**src/rtl/id_ex_skid_stage.sv**
```systemverilog
// ID/EX boundary: two-entry skid buffer with WB write-through,
// load-use interlock, flush and a saturating bubble counter.
module id_ex_skid_stage #(
  parameter int XLEN     = 32,
  parameter int REG_ADDR = 5,
  parameter int CTRL_W   = 16,
  parameter int STAT_W   = 16
) (
  input  logic                clk,
  input  logic                rst_n,
  input  logic                clk_en,
  input  logic                i_flush,
  input  logic                i_valid,
  output logic                o_ready,
  input  logic [XLEN-1:0]     i_pc,
  input  logic [CTRL_W-1:0]   i_ctrl,
  input  logic                i_mem_rd,
  input  logic [REG_ADDR-1:0] i_rd,
  input  logic [REG_ADDR-1:0] i_rs1_addr,
  input  logic [REG_ADDR-1:0] i_rs2_addr,
  input  logic                i_rs1_used,
  input  logic                i_rs2_used,
  input  logic [XLEN-1:0]     i_rs1_data,
  input  logic [XLEN-1:0]     i_rs2_data,
  input  logic [XLEN-1:0]     i_imm,
  input  logic                i_wb_wr,
  input  logic [REG_ADDR-1:0] i_wb_rd,
  input  logic [XLEN-1:0]     i_wb_data,
  input  logic                i_ready,
  output logic                o_valid,
  output logic [XLEN-1:0]     o_pc,
  output logic [CTRL_W-1:0]   o_ctrl,
  output logic                o_mem_rd,
  output logic [REG_ADDR-1:0] o_rd,
  output logic [XLEN-1:0]     o_rs1_data,
  output logic [XLEN-1:0]     o_rs2_data,
  output logic [XLEN-1:0]     o_imm,
  output logic [STAT_W-1:0]   o_bubble_cnt
);

  typedef struct packed {
    logic [XLEN-1:0]     pc;
    logic [CTRL_W-1:0]   ctrl;
    logic                mem_rd;
    logic [REG_ADDR-1:0] rd;
    logic [REG_ADDR-1:0] rs1_addr;
    logic [REG_ADDR-1:0] rs2_addr;
    logic [XLEN-1:0]     rs1_data;
    logic [XLEN-1:0]     rs2_data;
    logic [XLEN-1:0]     imm;
  } entry_t;

  entry_t              main_q, main_d;
  entry_t              skid_q, skid_d;
  logic                main_v_q, main_v_d;
  logic                skid_v_q, skid_v_d;
  logic [STAT_W-1:0]   cnt_q, cnt_d;

  entry_t              in_e, in_b;
  entry_t              main_h, skid_h;
  logic                wb_ok;
  logic                hit1, hit2;
  logic                haz, up, dn;

  // Register x0 is never a bypass source.
  function automatic entry_t byp(
    input entry_t              e,
    input logic                ok,
    input logic [REG_ADDR-1:0] wrd,
    input logic [XLEN-1:0]     wd
  );
    entry_t r;
    r = e;
    if (ok && e.rs1_addr == wrd)
      r.rs1_data = wd;
    if (ok && e.rs2_addr == wrd)
      r.rs2_data = wd;
    return r;
  endfunction

  assign wb_ok = i_wb_wr & (i_wb_rd != '0);

  always_comb begin
    in_e          = '0;
    in_e.pc       = i_pc;
    in_e.ctrl     = i_ctrl;
    in_e.mem_rd   = i_mem_rd;
    in_e.rd       = i_rd;
    in_e.rs1_addr = i_rs1_addr;
    in_e.rs2_addr = i_rs2_addr;
    in_e.rs1_data = i_rs1_data;
    in_e.rs2_data = i_rs2_data;
    in_e.imm      = i_imm;
  end

  assign in_b   = byp(in_e, wb_ok, i_wb_rd, i_wb_data);
  assign main_h = byp(main_q, wb_ok, i_wb_rd, i_wb_data);
  assign skid_h = byp(skid_q, wb_ok, i_wb_rd, i_wb_data);

  assign hit1 = i_rs1_used & (i_rs1_addr == main_q.rd);
  assign hit2 = i_rs2_used & (i_rs2_addr == main_q.rd);
  assign haz  = i_valid & main_v_q & main_q.mem_rd
              & (main_q.rd != '0) & (hit1 | hit2);

  assign o_ready = clk_en & rst_n & ~i_flush
                 & ~skid_v_q & ~haz;
  assign up = i_valid & o_ready;
  assign dn = main_v_q & i_ready & clk_en;

  always_comb begin
    main_d   = main_q;
    skid_d   = skid_q;
    main_v_d = main_v_q;
    skid_v_d = skid_v_q;
    cnt_d    = cnt_q;
    if (clk_en) begin
      main_d = main_h;
      skid_d = skid_h;
      if (haz && !skid_v_q && !i_flush
          && cnt_q != {STAT_W{1'b1}})
        cnt_d = cnt_q + 1'b1;
      if (i_flush) begin
        main_v_d = 1'b0;
        skid_v_d = 1'b0;
      end else if (!main_v_q || dn) begin
        // Skid is older than anything upstream.
        if (skid_v_q) begin
          main_d   = skid_h;
          main_v_d = 1'b1;
          skid_v_d = 1'b0;
        end else begin
          main_v_d = up;
          if (up)
            main_d = in_b;
        end
      end else if (up) begin
        skid_d   = in_b;
        skid_v_d = 1'b1;
      end
    end
  end

  always_ff @(posedge clk) begin
    if (!rst_n) begin
      main_q   <= '0;
      skid_q   <= '0;
      main_v_q <= 1'b0;
      skid_v_q <= 1'b0;
      cnt_q    <= '0;
    end else begin
      main_q   <= main_d;
      skid_q   <= skid_d;
      main_v_q <= main_v_d;
      skid_v_q <= skid_v_d;
      cnt_q    <= cnt_d;
    end
  end

  assign o_valid      = main_v_q;
  assign o_pc         = main_q.pc;
  assign o_ctrl       = main_q.ctrl;
  assign o_mem_rd     = main_q.mem_rd;
  assign o_rd         = main_q.rd;
  assign o_rs1_data   = main_q.rs1_data;
  assign o_rs2_data   = main_q.rs2_data;
  assign o_imm        = main_q.imm;
  assign o_bubble_cnt = cnt_q;

endmodule

```
**config.mk**
```make
export PLATFORM = ihp-sg13g2
export DESIGN_NAME = id_ex_skid_stage
export DESIGN_NICKNAME = d
export VERILOG_FILES = /design/src/rtl/id_ex_skid_stage.sv
export SDC_FILE = /design/constraint.sdc
export NUM_CORES = 1
export LEC_CHECK = 0
export ABC_CLOCK_PERIOD_IN_PS = 3600
export BUFFER_PORTS_ARGS = -buffer_cell sg13g2_buf_2
export CORE_ASPECT_RATIO = 1.1
export CORE_UTILIZATION = 45
export CTS_CLUSTER_DIAMETER = 120
export DETAILED_ROUTE_END_ITERATION = 12
export PLACE_DENSITY = 0.68
export SYNTH_ARGS = -nofsm -noshare
export SYNTH_HDL_FRONTEND = slang
export SYNTH_SLANG_ARGS = --single-unit
```
**constraint.sdc**
```tcl
create_clock -name clk -period 3.6 [get_ports clk]
set_clock_uncertainty 0.2 [all_clocks]
set_input_delay 0.9 -clock clk [delete_from_list [all_inputs] [get_ports clk]]
set_output_delay 0.9 -clock clk [all_outputs]
set_load 0.03 [all_outputs]
```
-- Word-level counts from Yosys, hierarchy flattened
Index checks and enable logic that the tools add are counted.
- register bits after elaboration: 338
- input port bits: 206
- output and inout bits: 168
- $add $sub $neg: 1
- equality and inequality tests: 9
- muxes and demuxes: 19
- bitwise operators: 19
- reduce and logical (&&, ||, !) cells: 23
- operators with widths (operator ; number):
    96-bit two-way mux ; 5
    160-bit two-way mux ; 2
    32-bit two-way mux ; 6
    5-bit equality test ; 8
    16-bit by 1-bit adder with 16-bit output, second input constant ; 1
    16-bit inequality test, second input constant ; 1
    1-bit AND ; 14
    5-bit nonzero test ; 2
    1-bit logical AND ; 9
    4-bit AND reduction ; 2
    1-bit two-way mux ; 6
    2-bit AND reduction ; 3
    1-bit inverter ; 4
    2-bit nonzero test ; 2
    1-bit logical NOT ; 3
    3-bit nonzero test ; 1
    1-bit logical OR ; 1
    1-bit OR ; 1

-- Longest topological paths before layout
- depth in word-level cells: 11
- mapped depth: 13
- gate-level depth less buffers: 7

-- Worst setup path before layout
OpenSTA, ideal clock, no wires.
- path kind: input to output
- from: in i_rs2_addr[3]
- to: out o_ready
- arrival: 1.858 ns
- data required time: 2.500 ns
- slack: 0.642 ns
- stages on the path: 9
- cell sequence: buf_4 -> xor2_1 -> nor4_2 -> a22oi_1 -> buf_4 -> or2_1 -> buf_4 -> buf_1 -> and3_1
- longest elaborated chain between the ends: 6
- RTL lines (what ; RTL line ; text):
    start, declared ; 20 ; input logic [REG_ADDR-1:0] i_rs2_addr,
    5-bit equality test ; 101 ; assign hit2 = i_rs2_used & (i_rs2_addr == main_q.rd);
    1-bit AND ; 101 ;
    1-bit OR ; 103 ; & (main_q.rd != '0) & (hit1 | hit2);
    1-bit AND ; 103 ;
    1-bit inverter ; 106 ; & ~skid_v_q & ~haz;
    1-bit AND ; 106 ;
    end, declared ; 14 ; output logic o_ready,
No other way between the ends.

-- Worst setup path in the final report
- from: in i_wb_rd[2]
- to: reg main_q, in the netlist o_rs2_data[15]
- longest elaborated chain between the ends: 8
- elaborated cells between the ends (all ways): 15
- those cells by class: eq/ne (3); mux (7); bitwise (1); reduce/logical (4)
- RTL lines (what ; RTL line ; text):
    start, declared ; 27 ; input logic [REG_ADDR-1:0] i_wb_rd,
    5-bit nonzero test ; 81 ; assign wb_ok = i_wb_wr & (i_wb_rd != '0);
    1-bit AND ; 81 ;
    1-bit logical AND ; 76 ; if (ok && e.rs2_addr == wrd)
    32-bit two-way mux ; 76 ;
    160-bit two-way mux ; 133 ; if (up)
    160-bit two-way mux ; 127 ; if (skid_v_q) begin
    96-bit two-way mux ; 125 ; end else if (!main_v_q || dn) begin
    96-bit two-way mux (*) ; 122 ; if (i_flush) begin
    end signal, assigned ; 151 ; main_q <= main_d;
    end, declared ; 53 ; entry_t main_q, main_d;
Every way passes the cells marked *; elsewhere a longest branch is shown, timed or not. The select of a mux whose other input is x is not followed.
A chain may end at the register's enable or synchronous reset.

==> results.json <==
{
  "hold_path.class": "flip-flop to flip-flop",
  "cts_tree": "built",
  "hpwl_um": 70200,
  "maxCapViolCount": 0,
  "cp_max_fo": 8,
  "cts_buffer_depth": 3,
  "design_area_um2": 43700,
  "hold_viol": 0,
  "die_x_um": 310,
  "r2r_cells": 8,
  "post_dp_cell_area_um2": 41100,
  "gp_congestion": 0.583,
  "dr_total_vias": 17747,
  "cts_resized": 0,
  "grt_pass1_vias": 18207,
  "status": "finished, final reports clean",
  "syn_inst": 2265,
  "route.detailed.drc": 0,
  "std_cell_rows": 79,
  "worstPathArrival_ns": 3.16,
  "cts_setup_buffers": 0,
  "core_um2": 82000,
  "hold_path_end": "o_rs2_data[25]",
  "cts_made_buffers": 52,
  "holdPathStages": 2,
  "finalCriticalPeriod_ns": 3.20,
  "layout_common_cells": "391 x buf_2, 359 x nand2_1, 338 x dfrbpq_1, 338 x tiehi, 258 x mux2_1",
  "ys_warn_count": 1,
  "antenna_found_initial": 0,
  "ff2ff_setup_slack_ns": 1.11,
  "clk_latency_ns": 0.28,
  "num_tap_cells": 0,
  "grt.busiest_layer": "Metal2",
  "cp-end-kind": "flip-flop",
  "start_util_pct": 45.6,
  "avgSynthCellArea_um2": 16.5,
  "cts_hold_buffers": 0,
  "clk_pin_slew_worst_paths_ns": 0.03,
  "viasPerCell": 6.00,
  "grt_use_metal2_pct": 26.3,
  "synth_top_cell_by_area": "dfrbpq_1",
  "root_buffer": "buf_16",
  "nets": 3159,
  "yosys.area.top_type_share_pct": 44.3,
  "ys.flop_type": "dfrbpq_1",
  "p_per_area_nw_per_um2": 210,
  "drt-metal2-wl_um": 44400,
  "synth_cell_types": 35,
  "yosys-top-cells-area": "dfrbpq_1 44%, mux2_1 13%, nand2_1 7.0%",
  "grt_use_total_pct": 10.7,
  "wl_metal3_um": 39200,
  "r2r_start": "o_rd[3]",
  "io-pin-count": 374,
  "grt_use_metal3_pct": 17.1,
  "routed-wl-metal4_um": 3780,
  "wl_per_cell_um": 29.6,
  "grt_pass1_wl_um": 131000,
  "cts-htree-levels": 3,
  "hp-start": "o_rs2_data[25]",
  "fin_util_pct": 53.3,
  "wl_um": 87400,
  "crit_type": "primary input to flip-flop",
  "r2r_end": "skid_q[69]",
  "fmax_mhz": 313,
  "areaGrowthSynthToFinish_pct": 16.8,
  "slew_violations": 0,
  "overflow": 0,
  "p_leak_nw": 2620,
  "drt_iter0_drc": 1084,
  "finalSetupTns_ns": 0,
  "ys_seq_area_share_pct": 44.3,
  "vdd_ir_drop_max_mv": 13.0,
  "drive_above_1_share_pct": 15.5,
  "worst_pin_slew_ns": 0.581,
  "die-height_um": 337,
  "first_pass_iters": 5,
  "final_cells": 2957,
  "ys_ff_latch": 338,
  "relSlewSlack_pct": 76.8,
  "dieArea_um2": 105000,
  "drv_fanout": 0,
  "post-place-cells": 2899,
  "final-setup-viol-count": 0,
  "final_common_cell": "buf_2",
  "crit_required_ns": 3.56,
  "rsz0062_at_grt": "false",
  "numClockSinks": 338,
  "metal4_usage_pct": 0.366,
  "synth_area_um2": 37400,
  "grt_start_max_net_pins": 9,
  "worstSetupStartpointType": "primary input",
  "portBuffers": 373,
  "ant_nets": 0,
  "insertedDiodeCount": 0,
  "period_share_pct": 88.8
}
registers in the layout (all words and copies together), names as in the netlist, 5 cells and up:
| signal | flops |
|---|---|
| skid_q | 64 |
| o_imm | 32 |
| o_rd | 5 |
| o_rs1_data | 32 |
| o_bubble_cnt | 16 |
| o_ctrl | 16 |
| o_pc | 32 |
| main_h | 10 |
| o_rs2_data | 32 |
| skid_h | 96 |
metal layers:
layer,vias to the layer above,part of all wire [%]
Metal5,-,0.027
Metal4,4,4.3
Metal3,528,45
Metal2,8154,51
Metal1,9061,-
layout make-up:
type	count	area [µm²]
multi-input cells	1503	16200
tie cells	338	2450
fillers	4618	38300
flip-flops and latches	338	16600
inverters	80	435
clock buffers	58	2630
repair buffers	640	5380
cells by family after synthesis:
kind of cell    count (synthesis)  share of synthesized area, %
buf+inv                       423                          12.3
other cells                     1                        0.0194
mux                           258                          12.5
xor+xnor                       54                          2.10
simple gates                  568                          12.1
compound gates                623                          16.7
flops                         338                          44.3
worst max-delay path by stage:
stage               cells past startpoint           from  slack [ns]        endpoint
detailed placement                     11     i_wb_rd[2]        0.15  o_rs2_data[15]
finish                                 11     i_wb_rd[2]        0.40  o_rs2_data[15]
floorplan                               9  i_rs2_addr[3]        0.64         o_ready
global route                           11     i_wb_rd[2]        0.33  o_rs2_data[16]
global placement                       11     i_wb_rd[2]        0.24  o_rs2_data[15]
CTS                                    11     i_wb_rd[2]        0.48  o_rs2_data[15]
critical path, cell delays in order:
cell	delay [ns]
buf_2	0.13
or4_1	0.13
o21ai_1	0.21
nor4_1	0.41
buf_1	0.25
buf_1	0.33
buf_1	0.29
mux2_1	0.21
mux2_1	0.12
a22oi_1	0.10
nand2_1	0.07
power breakdown:
group / internal, mW / switching, mW
sequential: 5.14 / 0.0173
combinational: 0.192 / 0.307
clock: 2.34 / 1.17
total: 7.67 / 1.49
cells in the mapped netlist (all sizes together), types with 21 or more instances:
master and count:
nand2b 37, nand2 360, a21oi 228, xor2 21, inv 80, nor3 72
nor2 58, a22oi 161, xnor2 33, mux2 258, a21o 33, buf 343
a221oi 37, o21ai 164, dfrbpq 338
per-stage QoR:
step	total power, mW	setup WS [ns]	hold slack [ns]
CTS	9.19	0.478	0.0973
global route	9.38	0.327	0.109
global placement	5.68	0.245	0.0831
finish	9.17	0.402	0.0926
floorplan	5.52	0.642	0.0741
detailed placement	5.68	0.155	0.0897
(Power assumes the default switching activity.)
